[src/rtl/sonar_pkg.sv]
// ----------------------------------------------------------------------------
// sonar_pkg
// Shared definitions for the sonar channel scheduler.
//   sonar_state_e : scheduler FSM state encoding (also exported for debug)
//   MEAS_WIDTH    : width of the reported echo measurement in microseconds
//   TIMEOUT_CODE  : measurement value reported when no echo rise was seen
//   us_div()      : clocks per microsecond for a given clock frequency
//   US_DIV        : clocks per microsecond at the default 60 MHz clock
// ----------------------------------------------------------------------------
package sonar_pkg;

   typedef enum logic [2:0] {
      ST_IDLE      = 3'd0,
      ST_TRIG      = 3'd1,
      ST_WAIT_RISE = 3'd2,
      ST_MEASURE   = 3'd3,
      ST_GAP       = 3'd4
   } sonar_state_e;

   localparam int unsigned MEAS_WIDTH = 16;
   localparam logic [MEAS_WIDTH-1:0] TIMEOUT_CODE = 16'hFFFF;

   localparam int unsigned DEFAULT_CLK_FREQUENCY = 60_000_000;

   // The clock frequency is an integer multiple of 1 MHz, so the
   // division is exact.
   function automatic int unsigned us_div(input int unsigned clk_frequency);
      return clk_frequency / 1_000_000;
   endfunction

   localparam int unsigned US_DIV = us_div(DEFAULT_CLK_FREQUENCY);

endpackage

[src/rtl/sonar_us_tick.sv]
// ----------------------------------------------------------------------------
// sonar_us_tick
// Microsecond prescaler: emits a one-clock tick every DIV clocks.
//   clk_i     : system clock
//   reset_ni  : asynchronous active-low reset
//   clear_i   : synchronous clear; restarts the DIV-clock period
//   tick_o    : high for one clock at the end of each DIV-clock period
// After a clear the first tick appears DIV clocks later, so every interval
// timed from a clear is an exact multiple of DIV.
// ----------------------------------------------------------------------------
module sonar_us_tick
   import sonar_pkg::*;
#(
   parameter int unsigned DIV = US_DIV
) (
   input  logic clk_i,
   input  logic reset_ni,
   input  logic clear_i,
   output logic tick_o
);

   localparam int unsigned CNT_W = (DIV > 1) ? $clog2(DIV) : 1;
   localparam logic [CNT_W-1:0] LAST = CNT_W'(DIV - 1);

   logic [CNT_W-1:0] cnt_q;
   logic [CNT_W-1:0] cnt_d;

   always_comb begin
      if (clear_i || (cnt_q == LAST)) begin
         cnt_d = '0;
      end else begin
         cnt_d = cnt_q + CNT_W'(1);
      end
   end

   always_ff @(posedge clk_i or negedge reset_ni) begin
      if (!reset_ni) begin
         cnt_q <= '0;
      end else begin
         cnt_q <= cnt_d;
      end
   end

   assign tick_o = (cnt_q == LAST);

endmodule

[src/rtl/sonar_sched.sv]
// ----------------------------------------------------------------------------
// sonar_sched
// Round-robin scheduler for ultrasonic trig/echo sonar channels. Fires one
// channel at a time, measures the echo pulse width in microseconds and
// reports it with a one-clock strobe.
//   clk          : system clock
//   reset_n      : asynchronous active-low reset
//   enable       : per-channel enable mask, sampled only while idle
//   sonar_trig   : trigger pins, at most one bit high
//   sonar_echo   : raw asynchronous echo pins
//   meas_valid   : one-clock strobe when a result is ready
//   meas_chan    : channel index of the last result
//   meas_us      : echo width in microseconds of the last result
//   meas_timeout : last result was a timeout
//   dbg_state    : current scheduler state
// Result fields are registered and hold until the next result.
// ----------------------------------------------------------------------------
module sonar_sched
   import sonar_pkg::*;
#(
   parameter int unsigned CLK_FREQUENCY = 60_000_000,
   parameter int unsigned NUM_SONAR     = 2,
   parameter int unsigned TRIG_US       = 10,
   parameter int unsigned TIMEOUT_US    = 30_000,
   parameter int unsigned GAP_US        = 10_000
) (
   input  logic                  clk,
   input  logic                  reset_n,
   input  logic [NUM_SONAR-1:0]  enable,
   output logic [NUM_SONAR-1:0]  sonar_trig,
   input  logic [NUM_SONAR-1:0]  sonar_echo,
   output logic                  meas_valid,
   output logic [2:0]            meas_chan,
   output logic [MEAS_WIDTH-1:0] meas_us,
   output logic                  meas_timeout,
   output sonar_state_e          dbg_state
);

   localparam int unsigned DIV = us_div(CLK_FREQUENCY);

   // A state ends on the tick that completes its last microsecond.
   localparam logic [MEAS_WIDTH-1:0] TRIG_LAST   = MEAS_WIDTH'(TRIG_US - 1);
   localparam logic [MEAS_WIDTH-1:0] TO_LAST     = MEAS_WIDTH'(TIMEOUT_US - 1);
   localparam logic [MEAS_WIDTH-1:0] GAP_LAST    = MEAS_WIDTH'(GAP_US - 1);
   localparam logic [MEAS_WIDTH-1:0] TIMEOUT_VAL = MEAS_WIDTH'(TIMEOUT_US);

   // ---------------------------------------------------------------------
   // Echo synchroniser (2 flops) and edge detector (1 flop).
   // Pin change to FSM reaction is 3 clocks.
   // ---------------------------------------------------------------------
   logic [NUM_SONAR-1:0] sync1_q;
   logic [NUM_SONAR-1:0] sync2_q;
   logic [NUM_SONAR-1:0] echo_dly_q;
   logic [NUM_SONAR-1:0] echo_rise;
   logic [NUM_SONAR-1:0] echo_fall;

   always_ff @(posedge clk or negedge reset_n) begin
      if (!reset_n) begin
         sync1_q    <= '0;
         sync2_q    <= '0;
         echo_dly_q <= '0;
      end else begin
         sync1_q    <= sonar_echo;
         sync2_q    <= sync1_q;
         echo_dly_q <= sync2_q;
      end
   end

   assign echo_rise = sync2_q & ~echo_dly_q;
   assign echo_fall = ~sync2_q & echo_dly_q;

   // ---------------------------------------------------------------------
   // State and registers
   // ---------------------------------------------------------------------
   sonar_state_e          state_q, state_d;
   logic [2:0]            ch_q, ch_d;           // channel being served / last served
   logic [MEAS_WIDTH-1:0] us_cnt_q, us_cnt_d;
   logic [NUM_SONAR-1:0]  trig_q, trig_d;
   logic                  valid_q, valid_d;
   logic [2:0]            chan_q, chan_d;
   logic [MEAS_WIDTH-1:0] us_q, us_d;
   logic                  to_q, to_d;

   logic                  tick;
   logic                  clear;
   logic [MEAS_WIDTH-1:0] us_next;
   logic                  sel_rise;
   logic                  sel_fall;
   logic [2:0]            pick_ch;

   // Prescaler restarts on every state change so each state's duration
   // is counted from a fresh microsecond boundary.
   sonar_us_tick #(
      .DIV(DIV)
   ) u_us_tick (
      .clk_i   (clk),
      .reset_ni(reset_n),
      .clear_i (clear),
      .tick_o  (tick)
   );

   // Only the served channel's echo edges are visible to the FSM.
   always_comb begin
      sel_rise = 1'b0;
      sel_fall = 1'b0;
      for (int i = 0; i < int'(NUM_SONAR); i++) begin
         if (ch_q == 3'(i)) begin
            sel_rise = echo_rise[i];
            sel_fall = echo_fall[i];
         end
      end
   end

   // Round robin: lowest enabled channel above the last served one,
   // otherwise wrap to the lowest enabled channel. Descending scan so the
   // final assignment is the lowest match.
   always_comb begin
      logic [2:0] first_any;
      logic [2:0] first_after;
      logic       found_after;
      first_any   = '0;
      first_after = '0;
      found_after = 1'b0;
      for (int j = int'(NUM_SONAR) - 1; j >= 0; j--) begin
         if (enable[j]) begin
            first_any = 3'(j);
            if (3'(j) > ch_q) begin
               first_after = 3'(j);
               found_after = 1'b1;
            end
         end
      end
      pick_ch = found_after ? first_after : first_any;
   end

   // Microsecond count including a tick landing on the current clock.
   assign us_next = us_cnt_q + (tick ? MEAS_WIDTH'(1) : MEAS_WIDTH'(0));

   // Next-state and result logic
   always_comb begin
      state_d = state_q;
      ch_d    = ch_q;
      valid_d = 1'b0;
      chan_d  = chan_q;
      us_d    = us_q;
      to_d    = to_q;
      case (state_q)
         ST_IDLE: begin
            if (|enable) begin
               ch_d    = pick_ch;
               state_d = ST_TRIG;
            end
         end
         ST_TRIG: begin
            if (tick && (us_cnt_q == TRIG_LAST)) begin
               state_d = ST_WAIT_RISE;
            end
         end
         ST_WAIT_RISE: begin
            if (sel_rise) begin
               state_d = ST_MEASURE;
            end else if (tick && (us_cnt_q == TO_LAST)) begin
               valid_d = 1'b1;
               chan_d  = ch_q;
               us_d    = TIMEOUT_CODE;
               to_d    = 1'b1;
               state_d = ST_GAP;
            end
         end
         ST_MEASURE: begin
            if (tick && (us_cnt_q == TO_LAST)) begin
               valid_d = 1'b1;
               chan_d  = ch_q;
               us_d    = TIMEOUT_VAL;
               to_d    = 1'b1;
               state_d = ST_GAP;
            end else if (sel_fall) begin
               valid_d = 1'b1;
               chan_d  = ch_q;
               us_d    = us_next;
               to_d    = 1'b0;
               state_d = ST_GAP;
            end
         end
         ST_GAP: begin
            if (tick && (us_cnt_q == GAP_LAST)) begin
               state_d = ST_IDLE;
            end
         end
         default: state_d = ST_IDLE;
      endcase
   end

   assign clear = (state_d != state_q);

   always_comb begin
      if (clear || (state_q == ST_IDLE)) begin
         us_cnt_d = '0;
      end else begin
         us_cnt_d = us_next;
      end
   end

   // Trigger is driven from the next state so it is high for exactly the
   // clocks spent in TRIG.
   always_comb begin
      trig_d = '0;
      for (int i = 0; i < int'(NUM_SONAR); i++) begin
         trig_d[i] = (state_d == ST_TRIG) && (ch_d == 3'(i));
      end
   end

   always_ff @(posedge clk or negedge reset_n) begin
      if (!reset_n) begin
         state_q  <= ST_IDLE;
         ch_q     <= 3'(NUM_SONAR - 1);   // first pick lands on channel 0
         us_cnt_q <= '0;
         trig_q   <= '0;
         valid_q  <= 1'b0;
         chan_q   <= '0;
         us_q     <= '0;
         to_q     <= 1'b0;
      end else begin
         state_q  <= state_d;
         ch_q     <= ch_d;
         us_cnt_q <= us_cnt_d;
         trig_q   <= trig_d;
         valid_q  <= valid_d;
         chan_q   <= chan_d;
         us_q     <= us_d;
         to_q     <= to_d;
      end
   end

   assign sonar_trig   = trig_q;
   assign meas_valid   = valid_q;
   assign meas_chan    = chan_q;
   assign meas_us      = us_q;
   assign meas_timeout = to_q;
   assign dbg_state    = state_q;

endmodule
[config.mk]
export PLATFORM = asap7
export DESIGN_NAME = sonar_sched
export DESIGN_NICKNAME = d
export VERILOG_FILES = /design/src/rtl/sonar_pkg.sv /design/src/rtl/sonar_us_tick.sv /design/src/rtl/sonar_sched.sv
export SDC_FILE = /design/constraint.sdc
export NUM_CORES = 1
export LEC_CHECK = 0
export BUFFER_PORTS_ARGS = -buffer_cell BUFx2_ASAP7_75t_R
export CORE_MARGIN = 1
export CORE_UTILIZATION = 40
export CORNER = TC
export DETAILED_ROUTE_END_ITERATION = 12
export MAX_ROUTING_LAYER = M5
export SLEW_MARGIN = 20
export SYNTH_ARGS = -nofsm -noshare
export SYNTH_HDL_FRONTEND = slang
export SYNTH_SLANG_ARGS = --single-unit
export TNS_END_PERCENT = 10
[constraint.sdc]
# times in ps, capacitances in fF
create_clock -name clk -period 340 [get_ports clk]
set_clock_uncertainty 15 [all_clocks]
set_input_delay 0 -clock clk [delete_from_list [all_inputs] [get_ports clk]]
set_output_delay 0 -clock clk [all_outputs]
set_load 2 [all_outputs]
**Word level (Yosys, flattened, before mapping)**

Index checks and enable logic that the tools add are counted.

- Add/subtract/negate cells: 2
- Eq/ne operators: 15
- Reductions and logical operators: 13
- Mux-type cells: 44
- Magnitude comparators: 1
- Bitwise logic cells: 4

Operators with widths:

| kind | count |
|---|---|
| two-way mux 16 bit | 5 |
| two-way mux 3 bit | 15 |
| case mux 16 bit (2 select lines) | 1 |
| two-way mux 1 bit | 18 |
| adder 16 x 1 -> 16 bit | 1 |
| == test 16 x 14 -> 1 bit (second input constant) | 1 |
| == test 16 x 15 -> 1 bit (second input constant) | 1 |
| == test 16 x 4 -> 1 bit (second input constant) | 1 |
| case mux 3 bit (5 select lines) | 1 |
| == test 3 x 1 -> 1 bit (second input constant) | 4 |
| logical NOT 3 bit | 3 |
| adder 6 x 1 -> 6 bit (second input constant) | 1 |
| == test 3 x 2 -> 1 bit (second input constant) | 2 |
| == test 6 bit (second input constant) | 1 |
| two-way mux 6 bit | 1 |
| case mux 3 bit (2 select lines) | 1 |
| logical AND 1 bit | 5 |
| bitwise AND 2 bit | 2 |
| inequality test 2 bit (second input constant) | 2 |
| inverter 2 bit | 2 |
| case mux 1 bit (2 select lines) | 2 |
| AND reduction 4 bit | 1 |
| == test 3 bit (second input constant) | 1 |
| greater-than comparator 1 x 3 -> 1 bit (first input constant) | 1 |
| other kinds (5) | 6 |

- Output and inout bits: 26
- Input bits: 6
- Register bits after elaboration: 57
- Word-level logic and storage cells: 91

**Longest topological paths before layout**

Gate-level depths: netlist of run 1.

- Word-level depth: 10
- Gate-level depth with buffers: 10
- Depth with buffers taken out: 8

**Modules after synthesis**

A second synthesis of run 1 with hierarchy kept.

- Cell total of the unflattened synthesis: 260
- Area, all modules: 41.495 um^2

Modules (own cells, without submodules):

| module | sequential area each (um^2) | area each (um^2) | instances | cells an instance |
|---|---|---|---|---|
| sonar_sched | 19.333 | 37.092 | 1 | 231 |
| sonar_us_tick | 2.274 | 4.403 | 1 | 29 |

**Worst setup path before layout of run 1**

No wires, ideal clock.

- Path type: flip-flop to flip-flop
- From: reg us_cnt_q[4]
- To: reg us_cnt_q[1]
- Cell stages (with the launch flop): 11
- Clock period less this slack: 394.0 ps
- Data required time: 317.2 ps
- Data arrival time: 371.2 ps
- Path slack: -54.0 ps
- Setup time: 7.8 ps
- Path buffers: 2
- Cell sequence: DFFASRHQNx1 > BUFx6f > AND5x1 > AND5x1 > AND5x2 > OA31x2 > NAND2x2 > INVx5 > AOI211x1 > BUFx3 > AND4x2

- Word-level cells in the longest chain between the ends: 8
- Elaborated cells between the ends (all ways): 15
- Classes of those cells: eq/ne: 4; mux: 7; reduce/logical: 4

RTL lines:

| element | RTL line | text |
|---|---|---|
| start: declaration | sonar_sched.sv:77 | `logic [MEAS_WIDTH-1:0] us_cnt_q, us_cnt_d;` |
| start signal: assignment | sonar_sched.sv:226 | `us_cnt_q <= us_cnt_d;` |
| == test 16 x 15 -> 1 bit | sonar_sched.sv:162, sonar_sched.sv:171 |  |
| logical AND 1 bit | sonar_sched.sv:162, sonar_sched.sv:171 |  |
| two-way mux 3 bit | sonar_sched.sv:162 | `end else if (tick && (us_cnt_q == TO_LAST)) begin` |
| two-way mux 3 bit | sonar_sched.sv:160 | `if (sel_rise) begin` |
| case mux 3 bit (5 select lines) * | sonar_sched.sv:147 | `case (state_q)` |
| inequality test 3 bit * | sonar_sched.sv:194 | `assign clear = (state_d != state_q);` |
| logical OR 1 bit * | sonar_sched.sv:197 | `if (clear \|\| (state_q == ST_IDLE)) begin` |
| two-way mux 16 bit * | sonar_sched.sv:197 |  |
| named net us_cnt_d[1] | sonar_sched.sv:77 |  |

Mark *: on every way through the listed nets, which the timed path passes. The rest lies on a longest branch.
A chain may end at the register's enable or synchronous reset.

**Final worst setup path of run 1**

- From: reg u_us_tick.cnt_q[1]
- To: reg us_cnt_q[15]

- Word-level cells in the longest chain between the ends: 8
- Elaborated cells between the ends (all ways): 15
- Classes of those cells: add/sub: 1; eq/ne: 2; mux: 8; reduce/logical: 4

RTL lines:

| element | RTL line | text |
|---|---|---|
| start: declaration | sonar_us_tick.sv:25 | `logic [CNT_W-1:0] cnt_q;` |
| start signal: assignment | sonar_us_tick.sv:40 | `cnt_q <= cnt_d;` |
| == test 6 bit * | sonar_us_tick.sv:44 | `assign tick_o = (cnt_q == LAST);` |
| branches (longest 6 deep; another with adder 16 x 1 -> 16 bit) | n/a |  |
| two-way mux 16 bit * | sonar_sched.sv:197 |  |
| named net us_cnt_d[15] | sonar_sched.sv:77 |  |

Mark *: on every way through the listed nets, which the timed path passes.

==> results.md, run 1 <==
Status:
- The flow ran to the end, but the final reports show violations.
- The checks that failed: negative setup slack.

Finish:
- The library cell used most frequently in the layout, excluding fill and tap cells, is BUFx2_ASAP7_75t_R.
- The layout overhead on the synthesized area is 30.82%.
- Leaving out fill and tap cells, the most frequent cells in the layout are BUFx2_ASAP7_75t_R, DFFASRHQNx1_ASAP7_75t_R, TIEHIx1_ASAP7_75t_R, INVx1_ASAP7_75t_R, BUFx3_ASAP7_75t_R.
- In the final design database the tool counted around 440 nets.
- The number of diodes is 0.
- The finished layout holds approximately 500 standard cells, fillers aside.
- Measured on the finished design, the core utilization comes to 0.5342.
- After filler insertion, the fill cell instance count of the layout stands at 563.
- The ratio of cells with drive above 1 in the final layout is 0.4014.

Synth:
- The synthesized netlist cell count is 280.
- The sequential share of the synthesized area is 0.4948.
- After synthesis the netlist holds a flip-flop and latch count of 57.
- Of the total synthesized cell area, the portion taken by XOR and XNOR cells is 0.08447.
- The library cell occupying the most area in the post-synthesis netlist is DFFASRHQNx1_ASAP7_75t_R.
- The fraction of synthesis flops using an asynchronous set or reset pin is 1.000.
- The complex-gate fraction of the synthesized area is 0.1155.
- The number of different library cells used by synthesis comes to 33.
- The number of synthesis warnings is 1.
- The synthesized area per cell is 0.1560 um^2.
- Of the post-synthesis cell area, the dominant cell type holds 0.4948.
- Of the total synthesized cell area, the portion taken by AND, OR, NAND and NOR gates is 0.2311.
- The main combinational cell family by area after synthesis is simple AND/OR/NAND/NOR gates.
- The dominant synthesized flop cell is DFFASRHQNx1_ASAP7_75t_R.
- The netlist area before placement is 43.67 um^2.
- The adder and majority gate portion of the synthesized area is 0.
- After synthesis, the cell types taking the most area are DFFASRHQNx1_ASAP7_75t_R, XNOR2x2_ASAP7_75t_R, AOI22x1_ASAP7_75t_R.

Global routing:
- The overall overflow remaining after global route is 0.
- The pin count of the biggest net entering global routing is 33.
- In the global route stage, M3 resource usage came out at 0.1379.
- The global router's overall resource usage is 0.09127.
- The global-route M2 utilization is 0.1561.
- In this run the most used layer during global routing was M2.
- The first global-routing pass estimated 1375 um of wire.
- The number of global-route vias before repair is 3033.
- In the global route stage, M4 resource usage came out at 0.02053.

Routing:
- The total length of routed wires is 824 um.
- The average detailed-routed wire length per instance is 1.609 um.
- The remaining design rule violation count is 0.
- The detailed router finished its first iteration with 50 violations.
- For this run, the detailed router's first-pass iteration total came to 3.
- The total via count after detailed routing is 3050.
- The number of nets with antenna violations after detailed routing is 0.
- The ratio of routed vias to standard cells is between 5 and 6.

Floorplan:
- The die is 12.45 um wide.
- The initialized floorplan defines 38 standard-cell rows.
- For this configuration, the core starts out at a cell density of 0.4084.
- During I/O placement, the number of pins put on the boundary was 32.
- The floorplan step set the die height to 12.45 um.
- The region available for standard cell placement spans 106.9 um^2.
- The die covers 155.0 um^2.

Worst hold path:
- In this run the most critical hold path is launched from enable[0].
- The tightest min-delay check is of the in2reg type.
- The worst hold path passes through 6 cells.

Power:
- The analysis attributes to cell leakage a power of 52.54 nW.
- The combinational cell fraction of total power is 0.057.
- VDD sags by at most 0.002232 V.
- The cell internal power dissipation is 0.0001842 W.
- The clock share of power is 0.493.
- The power density of the placed cells is 4634 mW/mm^2.
- Of the total power, the share spent switching nets is 0.3041.
- Of the total power, registers draw 0.450.
- The switching power is 0.00008051 W.

Critical path:
- The end of the worst register-to-register path is us_cnt_q[15].
- The flop-to-flop setup slack is -7 ps.
- Broken down by cell family, the worst path's largest delay share belongs to simple AND/OR/NAND/NOR gates.
- The peak fanout along the critical path is 22.
- The end point of the critical path is us_cnt_q[15].
- For this run, the slowest stage of the critical path takes 70 ps.
- Among all stages on the critical path, the largest delay is contributed by DFFASRHQNx1_ASAP7_75t_R.
- The capturing element type of the critical path is a flip-flop.
- The required time at the endpoint of the critical path is 382 ps.
- The element type at the critical path start is a flip-flop.
- The first element of the critical path is u_us_tick.cnt_q[1].
- Data arrives at the worst endpoint at 390 ps.
- The startpoint identified for the worst register-to-register timing path is u_us_tick.cnt_q[1].
- The number of buffers and inverters on the critical path is 3.
- Walking the worst path, the cells encountered are BUFx3, NOR2x2, AND4x2, AND5x2, OA31x2, NAND2x2, INVx5, AOI211x1, BUFx6f, AND3x2.
- The critical path in this run is classified as reg2reg.
- For the worst flop-to-flop path, the logic depth is 10.
- The critical path runs through a total of 10 cells.

STA:
- In the finished design, the share of the clock period the worst path needs comes to 1.022.
- In this run the tightest slew margin relative to its limit is 0.5231.
- Setup repair after global routing could not meet its margin everywhere.
- Setup slack on the critical path of the routed design comes to -7.498 ps.
- The number of setup violations in the final report is 19.
- Based on the critical path, the design can be clocked at up to 2878 MHz.
- The number of failing hold endpoints at the final stage was 0.
- The clock period minus final worst setup slack is roughly 350 ps.
- The number of slew-limit violations in the final report was 0.
- The slew at the pin with the worst max-slew slack is 152.6 ps.
- In the final timing run, aggregate negative setup slack is -84.58 ps.

Clocking:
- The root buffer cell is BUFx2_ASAP7_75t_R.
- The TritonCTS clock tree is done.
- Clock-pin slew was measured on the worst setup and hold paths at approximately 29 ps.
- The clock passes through at most 2 buffers.
- The worst-skew pair later-pin latency is 62 ps.
- The number of clock sinks seen by CTS is 57.
- The H-tree was split into 3 levels.
- Counting the buffers created by CTS gives 9.

Place:
- Counting tap cells, the placed design contains a total of 471 instances.
- The routability-driven placement congestion ratio is 0.6081.
- Port buffering added 31 buffers.
- Timing analysis after detailed placement gives a worst setup slack of -4.519 ps.
- The half-perimeter wire length after placement is 607.3 um.

Flow run:
- Max-cap violations in this run came to 0.
==> synth_stat cells (2+ instances only) <==
master / n
AND4x2_ASAP7_75t_R: 9
INVx1_ASAP7_75t_R: 46
BUFx2_ASAP7_75t_R: 8
DFFASRHQNx1_ASAP7_75t_R: 57
OR5x1_ASAP7_75t_R: 2
AND3x2_ASAP7_75t_R: 3
OA211x2_ASAP7_75t_R: 2
XOR2x2_ASAP7_75t_R: 8
BUFx6f_ASAP7_75t_R: 2
NOR2x1_ASAP7_75t_R: 8
OR4x1_ASAP7_75t_R: 6
NOR3x1_ASAP7_75t_R: 3
OAI21x1_ASAP7_75t_R: 4
AND4x1_ASAP7_75t_R: 6
AND2x2_ASAP7_75t_R: 5
OA31x2_ASAP7_75t_R: 3
OR2x2_ASAP7_75t_R: 5
XNOR2x2_ASAP7_75t_R: 15
AOI22x1_ASAP7_75t_R: 16
OA21x2_ASAP7_75t_R: 7
AND5x1_ASAP7_75t_R: 5
OR3x1_ASAP7_75t_R: 6
AND3x1_ASAP7_75t_R: 20
AO21x1_ASAP7_75t_R: 4
NAND2x1_ASAP7_75t_R: 22
==> worst min-delay path by stage <==
stage / slack [ps] / end
after floorplan: -42 / ch_q[0]
after global placement: -10 / sync1_q[0]
after detailed placement: -10 / sync1_q[1]
after CTS: 2 / ch_q[2]
after global routing: 1 / sync1_q[1]
final: 5 / ch_q[2]
==> power groups by stage <==
stage | Clock, W | Sequential, W | Combinational [W]
3_5_place_dp | 0 | 0.000123 | 0.0000109
2_1_floorplan | 0 | 0.000123 | 0.00000539
6_report | 0.000131 | 0.000119 | 0.0000150
5_1_grt | 0.000139 | 0.000119 | 0.0000164
4_1_cts | 0.000133 | 0.000119 | 0.0000148
3_3_place_gp | 0 | 0.000123 | 0.0000108
==> layer usage <==
| metal | wire length [um] | share of wire |
|---|---|---|
| M4 | 55 | 0.067 |
| M7 | 0 | 0 |
| M6 | 0 | 0 |
| M5 | 36 | 0.044 |
| M2 | 329 | 0.40 |
| M3 | 403 | 0.49 |
==> through the flow <==
stage | total power [W] | hold WS (ps) | instance area (um^2)
after floorplan | 0.0001286 | -41.67 | 46.15
after global placement | 0.0001340 | -9.580 | 53.38
after detailed placement | 0.0001341 | -9.515 | 53.38
after CTS | 0.0002666 | 1.545 | 57.12
after global routing | 0.0002741 | 1.291 | 57.12
final | 0.0002647 | 4.510 | 57.12
==> layout make-up <==
type	instances	area, um^2	area share
well taps	76	2.216	0.03880
clock inverters	2	0.1458	0.002552
tie cells	57	2.493	0.04364
multi-input cells	163	19.01	0.3328
clock buffers	13	1.254	0.02195
repair buffers	97	8.281	0.1450
flip-flops and latches	57	21.61	0.3783
inverters	47	2.114	0.03701
==> cell families after synthesis <==
kind of cell	Yosys count
simple gates	102
buf+inv	59
flops	57
compound gates	38
xor+xnor	23
other cells	1
==> sequential cells by signal, summed over array words and instances (netlist names) <==
name	cells
meas_us	16
us_cnt_q	16
u_us_tick.cnt_q	6
ch_q	3
dbg_state	3
meas_chan	3
echo_dly_q	2
sonar_trig	2
sync1_q	2
sync2_q	2
meas_timeout	1
meas_valid	1
==> worst reg2reg max path, stage by stage, from the launching register on <==
cell and delay (ps):
DFFASRHQNx1_ASAP7_75t_R 70, BUFx3_ASAP7_75t_R 28, NOR2x2_ASAP7_75t_R 11, AND4x2_ASAP7_75t_R 43, AND5x2_ASAP7_75t_R 46, OA31x2_ASAP7_75t_R 34
NAND2x2_ASAP7_75t_R 15, INVx5_ASAP7_75t_R 11, AOI211x1_ASAP7_75t_R 12, BUFx6f_ASAP7_75t_R 30, AND3x2_ASAP7_75t_R 29
==> what timing repair did <==
item	in CTS	in global routing
cloned	1	0
endpoints found under the hold margin	43	0
gates resized for setup	9	0
hold buffers	23	0
setup buffers	2	0
pin swaps	10	6
endpoints found under the setup margin	39	39
No activity file was read; power rests on OpenSTA's default activity.
==> run 2, diff against run 1 <==
--- a/config.mk
+++ b/config.mk
@@ -7,10 +7,11 @@
 export LEC_CHECK = 0
 export BUFFER_PORTS_ARGS = -buffer_cell BUFx2_ASAP7_75t_R
 export CORE_MARGIN = 1
-export CORE_UTILIZATION = 40
+export CORE_UTILIZATION = 45
 export CORNER = TC
 export DETAILED_ROUTE_END_ITERATION = 12
 export MAX_ROUTING_LAYER = M5
+export PLACE_DENSITY = 0.68
 export SLEW_MARGIN = 20
 export SYNTH_ARGS = -nofsm -noshare
 export SYNTH_HDL_FRONTEND = slang
==> results.md, run 2 (synthesis results as in run 1) <==
Power:
- The total power draw came to 0.0002805 W (+6.0%).
- The power density of the placed cells is 4874 mW/mm^2 (+5.2%).
- The worst ir drop on vdd is 0.001706 V (-24%).
- The static power due to leakage is 52.73 nW (+0.36%).

Clocking:
- The clock-pin transition on the worst setup and hold timing paths is 28 ps (about the same).
- The TritonCTS buffer count is 9 (unchanged).
- The number of clock sinks seen by CTS is 57 (unchanged).
- TritonCTS built the clock tree.
- CTS placed an instance of BUFx2_ASAP7_75t_R at the clock tree root.
- The number of buffers between clock root and the deepest sink is 2 (unchanged).
- The maximum level of the CTS H-tree is 3 (unchanged).
- The worst-skew pair later-pin latency came to 62 ps (about the same).

Global routing:
- The number of global-route vias before repair came to 2807 (-7.5%).
- The overall overflow remaining after global route was 0 (unchanged).
- The global-route M2 utilization was 0.1645 (+0.008418).
- The global router's overall resource usage is 0.09535 (+0.004080).
- The M3 capacity usage during global routing is 0.1441 (+0.006147).
- The first-pass GRT wire length was 1298 um (-5.6%).
- The most heavily used metal layer in global routing is M2.
- The global routing M4 resource utilization is 0.02268 (+0.002155).
- The pin count of the biggest net entering global routing is 57 (+73%).

Routing:
- The number of nets with antenna violations after detailed routing is 0 (unchanged).
- The total via count after detailed routing is 3004 (-1.5%).
- The total length of routed wires is 795 um (-3.5%).
- The ratio of routed vias to standard cells was 5.879 (-1.3%).
- The average detailed-routed wire length per instance is 1.556 um (-3.3%).
- The number of search-and-repair iterations in the first detailed-routing pass was 3 (unchanged).
- The number of violations reported at the end of detailed-routing iteration 0 came to 113 (+130%).
- The wire length on M4 is 54 um (-1.8%).
- The total M3 wirelength after detailed routing is 401 um (-0.50%).
- The routed length on M2 came to 314 um (-4.6%).
- The remaining design rule violation count is 0 (unchanged).

Floorplan:
- The full die area came to 140.4 um^2 (-9.4%).
- The row count is 36 (-5.3%).
- The die height is 11.85 um (-4.8%).
- The core area came to 95.00 um^2 (-11%).
- The count of pins on the block boundary was 32 (unchanged).
- The floorplan die width is 11.85 um (-4.8%).
- The effective utilization at floorplan is 0.4596 (+0.05127).

Critical path:
- The required time at the endpoint of the critical path was 384 ps (+2 ps).
- Walking the worst path, the cells encountered are BUFx3, NOR2x2, AND4x2, AND5x2, OA31x2, NAND2x2, INVx5, AOI211x1, BUFx6f, AND4x2.
- STA classifies the critical path endpoint as a flip-flop.
- By startpoint and endpoint, the worst setup path is classified as reg2reg.
- The largest individual stage delay along the critical path comes from the cell DFFASRHQNx1_ASAP7_75t_R.
- The peak fanout along the critical path came to 22 (unchanged).
- STA classifies the critical path startpoint as a flip-flop.
- The worst path arrival time came to 386 ps (-4 ps).
- The delay contributed by the slowest stage of the critical path is 64 ps (-5 ps).
- The critical path's most frequent cell is AND4x2_ASAP7_75t_R.

STA:
- The portion of the clock cycle consumed by the worst path in the final layout is 1.003 (-0.01895).
- The number of slew-limit violations in the final report is 0 (unchanged).
- The clock period minus final worst setup slack is 341.1 ps (-6.444 ps).
- The worst hold margin is 4.847 ps (+0.3376 ps).
- The worst slew margin relative to its limit is 0.8303 (+0.3071).
- The final critical-path setup slack is -1.054 ps (+6.444 ps).
- The final setup TNS came to -1.933 ps (+82.65 ps).
- Setup repair after global routing could not meet its margin everywhere.
- The number of failing hold endpoints at the final stage is 0 (unchanged).
- The upper clock frequency limit is 2932 MHz (+1.9%).
- The slew at the pin with the worst max-slew slack came to 54.32 ps (-98.29 ps).
- The number of setup violations in the final report is 2 (-17).

Worst hold path:
- The min-delay analysis places its worst path in the category in2reg.

Finish:
- The ratio of cells with drive above 1 in the final layout is 0.4123 (+0.01092).
- In the layout the commonest cells are BUFx2_ASAP7_75t_R, DFFASRHQNx1_ASAP7_75t_R, TIEHIx1_ASAP7_75t_R, INVx1_ASAP7_75t_R, BUFx3_ASAP7_75t_R.
- The most frequent standard cell in the layout excluding fill and tap cells is BUFx2_ASAP7_75t_R.
- Relative to the synthesized area, the layout overhead comes to 31.79%.
- The number of diodes is 0 (unchanged).
- The number of nets in the layout is 440 (+0.46%).

Place:
- The half-perimeter wire length after placement is 576.3 um (-5.1%).
- The routability-driven placement congestion ratio is 0.6009 (-1.2%).
- The post-placement setup slack is 2.266 ps (+6.785 ps).
- The number of input and output port buffers inserted came to 31 (unchanged).

Status:
- The final reports fail on negative setup slack.
- The flow ran to the end, but the final reports show violations.

Flow run:
- The reported max-cap violation count came to 0 (unchanged).
[run 2: critical path: cells and delay by family, from the launching register on]
kind                   cells  cell delay [ps]
AND/OR/NAND/NOR            5              140
AO/OA/AOI/OAI              2               44
flip-flops                 1               64
buffers and inverters      3               68
[run 2: per-stage QoR]
stage / area, um^2 / utilization / cells
detailed placement: 53.03 / 0.5582 / 465
global placement: 53.03 / 0.5582 / 465
global route: 57.55 / 0.6057 / 511
floorplan: 46.15 / - / 336
finish: 57.55 / 0.6057 / 511
CTS: 56.53 / 0.5950 / 506
[run 2: timing repair]
| item | CTS | global route |
|---|---|---|
| hold endpoints to repair | 63 | 2 |
| endpoints found under the setup margin | 19 | 39 |
| setup buffers | 0 | 1 |
| gates resized for setup | 3 | 3 |
| hold buffers | 25 | 2 |
| pin swaps | 2 | 21 |
[run 2: where the power goes]
part	switching (W)	internal [W]	leakage, nW
combinational	0.0000107	0.00000688	42.2
sequential	0.000000480	0.000119	8.65
clock	0.0000741	0.0000696	1.86
[run 2: metal layers]
layer  up-vias  part of all wire
M7           -                 0
M4          26             0.068
M1        1192                 -
M3         113              0.50
M5           0             0.029
M2        1673              0.39
M6           0                 0
[run 2: final timing paths]
path                                          from                  to  slack, ps  cells after the start
worst max-delay path            u_us_tick.cnt_q[0]        us_cnt_q[11]         -1                     10
worst max register to register  u_us_tick.cnt_q[0]        us_cnt_q[11]         -1                     10
worst min-delay path                     enable[1]             ch_q[1]          5                      6
max in group asynchronous                  reset_n  u_us_tick.cnt_q[0]        187                     10
worst min register to register          sync1_q[1]          sync2_q[1]         31                      1
min in group asynchronous                  reset_n             ch_q[0]         17                      8
[run 2: cell type report]
cell class | count | area (um^2)
clock buffer | 13 | 1.341
clock inverter | 3 | 0.2333
fill | 499 | 37.46
inverter | 47 | 2.143
multi-input combinational | 163 | 19.03
sequential | 57 | 21.61
tap | 72 | 2.100
tie | 57 | 2.493
timing repair buffer | 99 | 8.602
